File: config.mk
export PLATFORM = asap7
export DESIGN_NAME = vram_arbiter
export DESIGN_NICKNAME = d
export VERILOG_FILES = /design/src/rtl/vram_arbiter.sv
export SDC_FILE = /design/constraint.sdc
export NUM_CORES = 1
export LEC_CHECK = 0
export ABC_AREA = 1
export BUFFER_PORTS_ARGS = -buffer_cell BUFx2_ASAP7_75t_R
export CAP_MARGIN = 25
export CORE_ASPECT_RATIO = 0.8
export CORE_MARGIN = 3
export CORE_UTILIZATION = 49
export CORNER = BC
export DETAILED_ROUTE_END_ITERATION = 8
export GPL_TIMING_DRIVEN = 0
export PLACE_DENSITY_LB_ADDON = 0.2
export SLEW_MARGIN = 20
export SYNTH_ARGS = -nofsm -noshare
export SYNTH_HDL_FRONTEND = slang
export SYNTH_SLANG_ARGS = --single-unit
File: constraint.sdc
# times in ps, capacitances in fF
create_clock -name clk -period 211 [get_ports clk]
set_input_delay 42.2 -clock clk [delete_from_list [all_inputs] [get_ports clk]]
set_output_delay 42.2 -clock clk [all_outputs]
set_load 10 [all_outputs]
File: src/rtl/vram_arbiter.sv
// Screen RAM arbiter: video fetch (bitmap + attribute per cell) has priority over CPU
// accesses, which are stalled through cpu_wait until their single RAM slot completes.
module vram_arbiter #(
  parameter int unsigned ADDR_W = 13,
  parameter int unsigned DATA_W = 8
) (
  input  logic              clk,
  input  logic              reset,
  input  logic              vid_req,
  input  logic [ADDR_W-1:0] vid_pix_addr,
  input  logic [ADDR_W-1:0] vid_attr_addr,
  output logic [DATA_W-1:0] vid_pix,
  output logic [DATA_W-1:0] vid_attr,
  output logic              vid_valid,
  output logic              vid_overrun,
  input  logic              cpu_req,
  input  logic              cpu_we,
  input  logic [ADDR_W-1:0] cpu_addr,
  input  logic [DATA_W-1:0] cpu_din,
  output logic [DATA_W-1:0] cpu_dout,
  output logic              cpu_ack,
  output logic              cpu_wait,
  output logic [ADDR_W-1:0] ram_addr,
  output logic              ram_we,
  output logic [DATA_W-1:0] ram_din,
  input  logic [DATA_W-1:0] ram_dout
);

  typedef enum logic [1:0] {ST_IDLE, ST_PIX, ST_ATTR} state_t;
  typedef enum logic [1:0] {TAG_NONE, TAG_PIX, TAG_ATTR, TAG_CPU} tag_t;

  state_t              state_q, state_d;
  tag_t                tag_q, tag_d;
  tag_t                tag2_q, tag2_d;
  logic                we2_q, we2_d;
  logic [ADDR_W-1:0]   attr_addr_q, attr_addr_d;
  logic [ADDR_W-1:0]   ram_addr_q, ram_addr_d;
  logic                ram_we_q, ram_we_d;
  logic [DATA_W-1:0]   ram_din_q, ram_din_d;
  logic                cpu_out_q, cpu_out_d;
  logic [DATA_W-1:0]   vid_pix_q, vid_pix_d;
  logic [DATA_W-1:0]   vid_attr_q, vid_attr_d;
  logic                vid_valid_q, vid_valid_d;
  logic                overrun_q, overrun_d;
  logic [DATA_W-1:0]   cpu_dout_q, cpu_dout_d;
  logic                cpu_ack_q, cpu_ack_d;
  logic                vid_accept;

  // Issue arbitration, fetch sequencing and return-data steering.
  always_comb begin
    state_d     = state_q;
    tag_d       = TAG_NONE;
    tag2_d      = tag_q;
    we2_d       = ram_we_q;
    attr_addr_d = attr_addr_q;
    ram_addr_d  = ram_addr_q;
    ram_we_d    = 1'b0;
    ram_din_d   = ram_din_q;
    cpu_out_d   = cpu_out_q;
    vid_pix_d   = vid_pix_q;
    vid_attr_d  = vid_attr_q;
    vid_valid_d = 1'b0;
    cpu_dout_d  = cpu_dout_q;
    cpu_ack_d   = 1'b0;
    // In ATTR the attribute slot has already been issued, so a new cell can start.
    vid_accept  = vid_req && (state_q != ST_PIX);
    overrun_d   = overrun_q || (vid_req && (state_q == ST_PIX));

    case (state_q)
      ST_IDLE: if (vid_req) state_d = ST_PIX;
      ST_PIX:  state_d = ST_ATTR;
      ST_ATTR: state_d = vid_req ? ST_PIX : ST_IDLE;
      default: state_d = ST_IDLE;
    endcase

    if (vid_accept) begin
      tag_d       = TAG_PIX;
      ram_addr_d  = vid_pix_addr;
      attr_addr_d = vid_attr_addr;
    end else if (state_q == ST_PIX) begin
      tag_d      = TAG_ATTR;
      ram_addr_d = attr_addr_q;
    end else if (cpu_req && !cpu_out_q) begin
      tag_d      = TAG_CPU;
      ram_addr_d = cpu_addr;
      ram_we_d   = cpu_we;
      ram_din_d  = cpu_din;
      cpu_out_d  = 1'b1;
    end

    // ram_dout now belongs to the access tagged two edges ago.
    case (tag2_q)
      TAG_PIX:  vid_pix_d = ram_dout;
      TAG_ATTR: begin
        vid_attr_d  = ram_dout;
        vid_valid_d = 1'b1;
      end
      TAG_CPU: begin
        if (!we2_q) cpu_dout_d = ram_dout;
        cpu_ack_d = 1'b1;
        cpu_out_d = 1'b0;
      end
      default: ;
    endcase
  end

  always_ff @(posedge clk) begin
    if (reset) begin
      state_q     <= ST_IDLE;
      tag_q       <= TAG_NONE;
      tag2_q      <= TAG_NONE;
      we2_q       <= 1'b0;
      attr_addr_q <= '0;
      ram_addr_q  <= '0;
      ram_we_q    <= 1'b0;
      ram_din_q   <= '0;
      cpu_out_q   <= 1'b0;
      vid_pix_q   <= '0;
      vid_attr_q  <= '0;
      vid_valid_q <= 1'b0;
      overrun_q   <= 1'b0;
      cpu_dout_q  <= '0;
      cpu_ack_q   <= 1'b0;
    end else begin
      state_q     <= state_d;
      tag_q       <= tag_d;
      tag2_q      <= tag2_d;
      we2_q       <= we2_d;
      attr_addr_q <= attr_addr_d;
      ram_addr_q  <= ram_addr_d;
      ram_we_q    <= ram_we_d;
      ram_din_q   <= ram_din_d;
      cpu_out_q   <= cpu_out_d;
      vid_pix_q   <= vid_pix_d;
      vid_attr_q  <= vid_attr_d;
      vid_valid_q <= vid_valid_d;
      overrun_q   <= overrun_d;
      cpu_dout_q  <= cpu_dout_d;
      cpu_ack_q   <= cpu_ack_d;
    end
  end

  assign vid_pix     = vid_pix_q;
  assign vid_attr    = vid_attr_q;
  assign vid_valid   = vid_valid_q;
  assign vid_overrun = overrun_q;
  assign cpu_dout    = cpu_dout_q;
  assign cpu_ack     = cpu_ack_q;
  assign cpu_wait    = cpu_req & ~cpu_ack_q;
  assign ram_addr    = ram_addr_q;
  assign ram_we      = ram_we_q;
  assign ram_din     = ram_din_q;

endmodule

==> flow_summary_export.csv, run 1 <==
group,metric,value,unit
status,status,"finished, final reports clean",
clock_network,cts_tree,"done",
power_and_ir_drop,p_leak,32.0,nW
clock_network,holdBufCountCts,0,
drt,routed_wl,1130,um
place,gp_congestion,0.556,
timing,hold_violations,0,
clock_network,cts_max_level,3,
place,dp_hpwl,964,um
floorplanning,fp.dieW,16.8,um
finish,syn_to_final_growth,27.2,%
flow_run,cap_violations,0,
setup_path,critPathKind,"reg2out",
logic_synthesis,postSynthAreaPerCell,0.134,um2
clock_network,cts.sinks,70,
global_route,grt_pass1_vias,3152,
logic_synthesis,syn_inst,341,
setup_path,worstPathRequired,169,ps
finish,num_antenna_cells,0,
timing,fin_crit_sh,0.809,
global_route,track_usage,0.0559,
clock_network,insertion_delay,47,ps
power_and_ir_drop,vdd_ir_drop_max,0.00882,V
timing,worst_slew_pin_slew,83.4,ps
drt,detail_route.first_pass.iterations,4,
timing,setup_tns,0,ps
clock_network,clk_pin_slew,17,ps
timing,slew_violations,0,
clock_network,cts_buffers,9,
global_route,grt_overflow_total,0,
logic_synthesis,ys_types,20,
timing,setup_violations,0,
drt,ant_nets,0,
drt,vias,3238,
drt,avgRoutedWirePerCell,2.15,um
timing,rsz0062_at_grt,"no",
floorplanning,num_rows,31,
timing,clock-skew-final,2.70,ps
clock_network,cts_resized,0,
place,port_buffers,108,
timing,timing.hold.ws,5.31,ps
timing,fmax,5860,MHz
setup_path,cp-start-kind,"flop",
logic_synthesis,synthesis.nets,401,
logic_synthesis,yosys_warnings,1,
finish,drive_gt1_frac,0.376,
global_route,grt_start_max_net_pins,13,
clock_network,root_buffer,"BUFx4",
floorplanning,dieArea,246,um2
drt,via_per_inst,6.14,
clock_network,clock_path_buffers,2,
floorplanning,core,89.9,um2
setup_path,cp-end-kind,"primary output",
timing,fin_crit,171,ps
logic_synthesis,ys_ff_latch,70,
drt,dr.first_iter.drc_count,63,
global_route,grt_pass1_wl,1710,um
setup_path,worst_ep_arrival_time,129,ps
worst_hold_path,hp-class,"in2reg",
drt,drc,0,
power_and_ir_drop,cellPowerDensity,23500,nW/um2
clock_network,post-cts-setup-buffers,0,
finish,fillers,509,
finish,nNetsFinal,520,
logic_synthesis,netlist_area,45.8,um2
timing,relSlewSlack,0.739,
setup_path,critPathMaxFanout,2,
logic_synthesis,yosysSeqAreaShare,0.446,
floorplanning,die_h,14.6,um
floorplanning,start_util,0.509,
floorplanning,io_pins,110,
[cells in the final DEF, fill, tap and decap left out]
cell	instances
NOR2x1	29
NAND2x1	1
OA21x2	17
BUFx4f	2
INVx2	2
BUFx3	9
BUFx12f	1
INVx3	1
AO22x1	1
AOI21x1	62
BUFx24	3
BUFx4	9
AND3x1	2
BUFx12	1
BUFx2	117
OAI21x1	45
INVx1	68
AND2x2	6
NAND2x2	4
BUFx6f	1
AND4x1	1
DFFHQNx1	70
AOI22x1	3
OA211x2	2
AOI211x1	8
[metal layers]
| layer | vias up | global-route usage | wire [um] |
|---|---|---|---|
| M6 | 0 | 0 | 0 |
| M7 | - | 0 | 0 |
| M4 | 86 | 0.0442 | 159 |
| M2 | 1639 | 0.106 | 403 |
| M5 | 0 | 0.0426 | 141 |
| M3 | 183 | 0.0877 | 428 |
| M1 | 1330 | - | - |
[through the flow]
stage          setup slack (ps)  std cells  power (mW)  instance area, um2   util
2_1_floorplan              56.9        341       0.783                45.8      -
3_3_place_gp               37.9        511       0.852                55.5  0.617
3_5_place_dp               37.5        511       0.855                55.5  0.617
4_1_cts                    38.5        527        1.38                58.2  0.647
5_1_grt                    36.0        527        1.40                58.2  0.647
6_report                   40.3        527        1.37                58.2  0.647
[flip-flops by register name, indices dropped and copies added, names as in the netlist]
| signal | count |
|---|---|
| attr_addr_q | 13 |
| ram_addr | 13 |
| cpu_dout | 8 |
| ram_din | 8 |
| vid_attr | 8 |
| vid_pix | 8 |
| state_q | 2 |
| tag2_d | 2 |
| tag2_q | 2 |
| cpu_ack | 1 |
| cpu_out_q | 1 |
| ram_we | 1 |
| vid_overrun | 1 |
| vid_valid | 1 |
| we2_q | 1 |
[kinds of logic (layout without fill, tap and decap cells)]
family / count (synthesis) / in the layout / synth area share
buf+inv: 90 / 214 / 0.108
compound gates: 138 / 138 / 0.359
flops: 70 / 70 / 0.446
simple gates: 43 / 43 / 0.0876
[power breakdown]
group | internal (mW) | switching, mW
registers | 0.539 | 0.0178
clock network | 0.347 | 0.189
logic | 0.0900 | 0.188
[cells in the mapped netlist, drive strengths merged]
cell     n  share of area
DFFHQN  70           0.45
INV     70          0.068
AOI21   62           0.16
OAI21   45           0.11
NOR2    29          0.055
BUF     20          0.040
OA21    17          0.038
AOI211   8          0.031
AND2     6          0.011
NAND2    5          0.015
AOI22    3         0.0096
AND3     2         0.0038
OA211    2         0.0051
AND4     1         0.0022
AO22     1         0.0029
[final timing paths]
check             slack (ps)                    from  cells after the start                       to
hold reg to reg           31    tag2_d[0]$_SDFF_PP0_                      1     tag2_q[0]$_SDFF_PP0_
setup / recovery          40      cpu_ack$_SDFF_PP0_                      2                 cpu_wait
setup reg to reg          48  cpu_out_q$_SDFFE_PP0P_                      6  ram_din[1]$_SDFFE_PP0P_
hold / removal             5                  cpu_we                      2        ram_we$_SDFF_PP0_
[worst max-delay path: stages (launching register included)]
cell	delay, ps
DFFHQNx1	40
AND2x2	16
BUFx2	25
[area by class of cell]
class	instances	area (um2)	area share
clock buffers	15	2.70	0.0463
repair buffers	108	7.87	0.135
inverters	70	3.09	0.0531
clock inverters	1	0.0729	0.00125
plain buffers	20	1.85	0.0318
flip-flops and latches	70	20.4	0.351
well taps	62	1.81	0.0310
multi-input cells	181	20.4	0.351
Note: power is estimated with default switching activity, not from simulation.
==> run 2: changes to the inputs <==
--- a/config.mk
+++ b/config.mk
@@ -10,7 +10,7 @@
 export CAP_MARGIN = 25
 export CORE_ASPECT_RATIO = 0.8
 export CORE_MARGIN = 3
-export CORE_UTILIZATION = 49
+export CORE_UTILIZATION = 47
 export CORNER = BC
 export DETAILED_ROUTE_END_ITERATION = 8
 export GPL_TIMING_DRIVEN = 0
==> constraint.sdc (replaced) <==
# times in ps, capacitances in fF
create_clock -name clk -period 150 [get_ports clk]
set_input_delay 30 -clock clk [delete_from_list [all_inputs] [get_ports clk]]
set_output_delay 30 -clock clk [all_outputs]
set_load 10 [all_outputs]
==> run 2 against run 1 <==
  * The run now ends with negative setup slack unresolved
  * Die area up 2.6%
  * Largest power group unchanged
  * Routed wire length is 10% higher
  * Flip-flop and latch count unchanged
  * Power is 31% higher
  * Clock power is 4.1% lower
  * Final cell count up 16%
  * Combinational power is 80% higher
  * Critical path depth is the same
  * Global-route usage grew 0.20 points
  * Register-to-register slack lost 45 ps
  * Largest cell class unchanged
  * Sequential share of layout area decreased by 5.0 points
==> flow_summary_export.csv, run 2 (synthesis gave the netlist of run 1 again) <==
group,metric,value,unit
status,status,"finished with violations",
status,violations,"negative setup slack",
clock_network,cts_max_level,3,
timing,clock-skew-final,3.67,ps
place,port_buffers,108,
setup_path,slowest_stage,"DFFHQNx1",
drt,ant_nets,0,
drt,m3_wirelength,521,um
timing,timing.hold.ws,6.16,ps
timing,fin_crit,152,ps
floorplanning,die_h,14.8,um
finish,final_cells,613,
timing,setup_violations,2,
timing,fmax,6580,MHz
floorplanning,num_rows,31,
power_and_ir_drop,p_leak,42.7,nW
drt,vias,3596,
place,gp_congestion,0.549,
finish,drive_gt1_frac,0.497,
setup_path,reg2reg_setup_slack,3,ps
timing,hold_violations,0,
drt,drc,0,
drt,avgRoutedWirePerCell,2.04,um
worst_hold_path,holdPathEnd,"ram_we$_SDFF_PP0_",
flow_run,cap_violations,0,
setup_path,critPathKind,"reg2out",
setup_path,worst_ep_arrival_time,122,ps
finish,multi_input_comb_area,20.5,um2
timing,relSlewSlack,0.831,
floorplanning,dieArea,253,um2
drt,detail_route.first_pass.iterations,2,
power_and_ir_drop,vdd_ir_drop_max,0.00952,V
timing,fin_crit_sh,1.01,
timing,setup_slack,-1.96,ps
finish,final_common_cell,"BUFx2",
worst_hold_path,holdCritStartpoint,"cpu_we",
drt,via_per_inst,5.87,
worst_hold_path,hold_depth,3,
finish,seq_area,20.4,um2
place,dp.cells,511,
clock_network,cts.sinks,70,
global_route,grt_start_max_net_pins,14,
drt,wirelength_m2,450,um
finish,final_util,0.740,
power_and_ir_drop,cellPowerDensity,26500,nW/um2
clock_network,insertion_delay,47,ps
setup_path,reg2reg_to,"ram_addr[6]$_SDFFE_PP0P_",
global_route,grt_overflow_total,0,
setup_path,rr_worst_depth,7,
setup_path,r2r-start,"state_q[0]$_SDFFE_PP0P_",
finish,nNetsFinal,606,
worst_hold_path,hp-class,"in2reg",
place,dp_hpwl,962,um
finish,num_antenna_cells,0,
finish,fillers,472,
floorplanning,start_util,0.499,
finish,layout_common_cells,"BUFx2 (115), DFFHQNx1 (69), AOI21x1 (62)",
setup_path,crit_family,"flip-flops",
timing,worst_slew_pin_slew,54.2,ps
clock_network,cts_tree,"done",
clock_network,root_buffer,"BUFx4",
clock_network,cts_buffers,9,
timing,slew_violations,0,
global_route,track_usage,0.0580,
finish,syn_to_final_growth,48.3,%
clock_network,clk_pin_slew,18,ps
timing,rsz0062_at_grt,"yes",
setup_path,crit_cells,2,
setup_path,cp-start-kind,"flop",
drt,routed_wl,1250,um
setup_path,path_buf_inv,1,
timing,setup_tns,-2.42,ps
drt,dr.first_iter.drc_count,88,
setup_path,max_stage_delay,40,ps
clock_network,clock_path_buffers,2,
setup_path,cp-end-kind,"primary output",
floorplanning,fp.dieW,17.0,um
setup_path,cp_cell_sequence,"AND2x2 > BUFx6f",
global_route,grt_pass1_wl,1840,um
setup_path,worstPathRequired,120,ps
floorplanning,io_pins,110,
floorplanning,core,91.8,um2
setup_path,critPathMaxFanout,2,
drt,wl_m4,178,um
global_route,grt_pass1_vias,3419,
[run 2: cell count changes in the layout (fill, tap and decap cells not counted), sizes merged]
cell     previous run  this run
BUF               143       225
CKINVDC             0         1
INV                71        74
[run 2: worst max-delay path by stage]
stage	start	to	slack [ps]
final	cpu_ack$_SDFF_PP0_	cpu_wait	-2
after global routing	cpu_ack$_SDFF_PP0_	cpu_wait	-6
after CTS	cpu_ack$_SDFF_PP0_	cpu_wait	-3
after detailed placement	cpu_out_q$_SDFFE_PP0P_	ram_din[1]$_SDFFE_PP0P_	-15
after global placement	cpu_out_q$_SDFFE_PP0P_	ram_din[1]$_SDFFE_PP0P_	-14
after floorplan	state_q[0]$_SDFFE_PP0P_	ram_din[1]$_SDFFE_PP0P_	-4
[run 2: layout make-up]
| class | count | area share |
|---|---|---|
| Multi-Input combinational cell | 181 | 0.303 |
| Sequential cell | 70 | 0.301 |
| Timing Repair Buffer | 195 | 0.264 |
| Inverter | 70 | 0.0479 |
| Buffer | 19 | 0.0294 |
| Tap cell | 62 | 0.0266 |
| Clock buffer | 11 | 0.0187 |
| Clock inverter | 5 | 0.0101 |
[run 2: per-layer routing]
layer | share of wire | global-route usage
M2 | 0.36 | 0.116
M3 | 0.42 | 0.0975
M4 | 0.14 | 0.0464
M5 | 0.079 | 0.0287
M6 | 0 | 0
M7 | 0 | 0
[run 2: worst reg2reg max path: stages, from the launching register on]
cell and delay [ps]:
DFFHQNx1 43, INVx2 10, AOI21x1 9, BUFx6f 18
NAND2x2 15, BUFx6f 19, OAI21x1 12, AOI21x1 11
[run 2: metrics by stage]
step | instance area [um2] | setup WS [ps] | total power [mW]
floorplan | 45.8 | -4.06 | 1.10
global placement | 55.5 | -13.8 | 1.20
detailed placement | 55.5 | -14.8 | 1.20
CTS | 63.9 | -2.94 | 1.76
global route | 67.9 | -5.60 | 1.84
finish | 67.9 | -1.96 | 1.80
[run 2: repair_timing]
action / in CTS / in global routing
setup endpoints to repair: 67 / 82
gates resized for setup: 59 / 94
gates cloned: 0 / 1
pin swaps: 2 / 5
setup buffers: 19 / 16
hold buffers: 51 / 0
endpoints found under the hold margin: 42 / 0
[run 2: power by group]
group | switching (mW) | internal (mW)
clock | 0.285 | 0.229
sequential | 0.0265 | 0.757
combinational | 0.290 | 0.210
total | 0.601 | 1.20
==> run 3: changes to the inputs <==
--- a/config.mk
+++ b/config.mk
@@ -10,7 +10,7 @@
 export CAP_MARGIN = 25
 export CORE_ASPECT_RATIO = 0.8
 export CORE_MARGIN = 3
-export CORE_UTILIZATION = 47
+export CORE_UTILIZATION = 49
 export CORNER = BC
 export DETAILED_ROUTE_END_ITERATION = 8
 export GPL_TIMING_DRIVEN = 0
==> constraint.sdc (replaced) <==
# times in ps, capacitances in fF
create_clock -name clk -period 175 [get_ports clk]
set_input_delay 35 -clock clk [delete_from_list [all_inputs] [get_ports clk]]
set_output_delay 35 -clock clk [all_outputs]
set_load 10 [all_outputs]
==> run 3 against run 2 <==
  * The run now ends clean
  * Clock skew is 1.0 ps lower
  * Non-clock buffer count is 68 lower
  * Sequential power is 14% lower
  * Register-to-register slack better by 9 ps
  * Worst hold slack worse by 5.0 ps
  * Core utilization is 7.8 points lower
  * Die area is 2.5% lower
  * Global-route usage is 0.16 points lower
  * Final cell count is 11% lower
  * Worst setup slack better by 13 ps
  * Final area is 12% lower
  * Power is 7.5% lower
  * Critical endpoint unchanged
==> flow_summary_export.csv, run 3 (synthesis gave the netlist of run 1 again) <==
group,metric,value,unit
setup_path,cp-end-kind,"primary output",
power_and_ir_drop,p_int,1.18,mW
floorplanning,core,89.9,um2
timing,slew_violations,0,
timing,hold_violations,0,
global_route,grt_overflow_total,0,
drt,routed_wl,1150,um
clock_network,cts_tree,"done",
drt,dr.first_iter.drc_count,65,
drt,ant_nets,0,
power_and_ir_drop,p_sw_frac,0.288,
clock_network,clock_path_buffers,2,
setup_path,cp_cell_sequence,"AND2x2 > BUFx2",
drt,drc,0,
timing,rsz0062_at_grt,"no",
floorplanning,start_util,0.509,
finish,num_antenna_cells,0,
timing,setup_violations,0,
status,status,"finished, final reports clean",
setup_path,worstPathRequired,140,ps
setup_path,max_stage_delay,40,ps
drt,vias,3329,
floorplanning,fp.dieW,16.8,um
clock_network,clk_pin_slew,17,ps
floorplanning,die_h,14.6,um
clock_network,insertion_delay,47,ps
power_and_ir_drop,cellPowerDensity,27900,nW/um2
finish,fillers,503,
floorplanning,dieArea,246,um2
finish,multi_input_comb_area,20.4,um2
global_route,grt_start_max_net_pins,13,
place,dp_hpwl,964,um
clock_network,post-cts-setup-buffers,0,
finish,syn_to_final_growth,30.1,%
drt,avgRoutedWirePerCell,2.10,um
finish,final_common_cell,"BUFx2",
clock_network,cts_buffers,9,
setup_path,worst_ep_arrival_time,129,ps
finish,seq_area,20.4,um2
clock_network,cts.sinks,70,
setup_path,crit_start,"cpu_ack$_SDFF_PP0_",
setup_path,cp-start-kind,"flop",
timing,relSlewSlack,0.737,
timing,worst_slew_pin_slew,84.2,ps
drt,via_per_inst,6.11,
global_route,track_usage,0.0564,
power_and_ir_drop,pwr-share-comb,0.207,
worst_hold_path,holdCritStartpoint,"cpu_din[2]",
timing,fmax,6120,MHz
setup_path,r2r-start,"state_q[0]$_SDFFE_PP0P_",
global_route,grt_pass1_wl,1730,um
finish,final_util,0.662,
finish,layout_common_cells,"BUFx2 (135), DFFHQNx1 (70), INVx1 (68)",
place,port_buffers,108,
setup_path,critPathKind,"reg2out",
flow_run,cap_violations,0,
floorplanning,io_pins,110,
power_and_ir_drop,p_leak,32.8,nW
timing,fin_crit_sh,0.934,
finish,drive_gt1_frac,0.400,
drt,detail_route.first_pass.iterations,2,
finish,nNetsFinal,538,
setup_path,critPathMaxFanout,2,
power_and_ir_drop,clkPwrFrac,0.389,
clock_network,cts_max_level,3,
timing,fin_crit,164,ps
clock_network,root_buffer,"BUFx4",
global_route,grt_pass1_vias,3202,
power_and_ir_drop,vdd_ir_drop_max,0.0106,V
timing,setup_tns,0,ps
power_and_ir_drop,p_sw,0.479,mW
power_and_ir_drop,seq_power_share,0.404,
floorplanning,num_rows,31,
timing,clock-skew-final,2.68,ps
worst_hold_path,hp-class,"in2reg",
setup_path,slowest_stage,"DFFHQNx1",
place,gp_congestion,0.556,
==> run 3: power by group through the flow <==
stage                     registers (mW)  clock network (mW)  logic (mW)
after floorplan                    0.690                   0       0.254
after global placement             0.692                   0       0.335
after detailed placement           0.693                   0       0.338
after CTS                          0.671               0.652       0.345
after global routing               0.672               0.669       0.359
final                              0.671               0.647       0.344
==> run 3: worst paths after layout <==
kind,endpoint,slack (ps),cells past startpoint
worst max-delay path,cpu_wait,11,2
worst max register to register,ram_addr[6]$_SDFFE_PP0P_,13,7
worst min-delay path,ram_din[2]$_SDFFE_PP0P_,1,3
worst min register to register,tag2_q[0]$_SDFF_PP0_,31,1
==> run 3: worst max-delay path, delay by kind of cell (launching register included) <==
kind | cells | cell delay, ps
buf+inv | 1 | 25
flops | 1 | 40
simple gates | 1 | 16
==> run 3: cell type report <==
| class | count | area share |
|---|---|---|
| Multi-Input combinational cell | 181 | 0.343 |
| Sequential cell | 70 | 0.343 |
| Timing Repair Buffer | 126 | 0.154 |
| Inverter | 70 | 0.0519 |
| Clock buffer | 15 | 0.0453 |
| Buffer | 20 | 0.0311 |
| Tap cell | 62 | 0.0304 |
| Clock inverter | 1 | 0.00122 |
==> run 3: per-stage QoR <==
step | setup slack [ps] | cell area (um2) | cells | power, mW | hold slack (ps)
after global routing | 5.52 | 59.5 | 545 | 1.70 | 0.0123
after floorplan | 20.9 | 45.8 | 341 | 0.944 | 32.8
after detailed placement | 8.73 | 55.5 | 511 | 1.03 | 33.4
after global placement | 9.15 | 55.5 | 511 | 1.03 | 33.2
after CTS | 9.68 | 59.2 | 540 | 1.67 | 0.113
final | 11.5 | 59.5 | 545 | 1.66 | 1.14
==> run 3: timing repair <==
action	4_1_cts	5_1_grt
endpoints found under the hold margin	13	5
gates resized for setup	0	0
hold buffers	13	5
setup endpoints to repair	0	0
==> run 3: metal layers <==
layer / routed length (um) / vias to the layer above / GRT usage
M7: 0 / - / 0
M6: 0 / 0 / 0
M1: - / 1366 / -
M2: 403 / 1691 / 0.107
M4: 159 / 88 / 0.0437
M5: 138 / 0 / 0.0408
M3: 444 / 184 / 0.0910
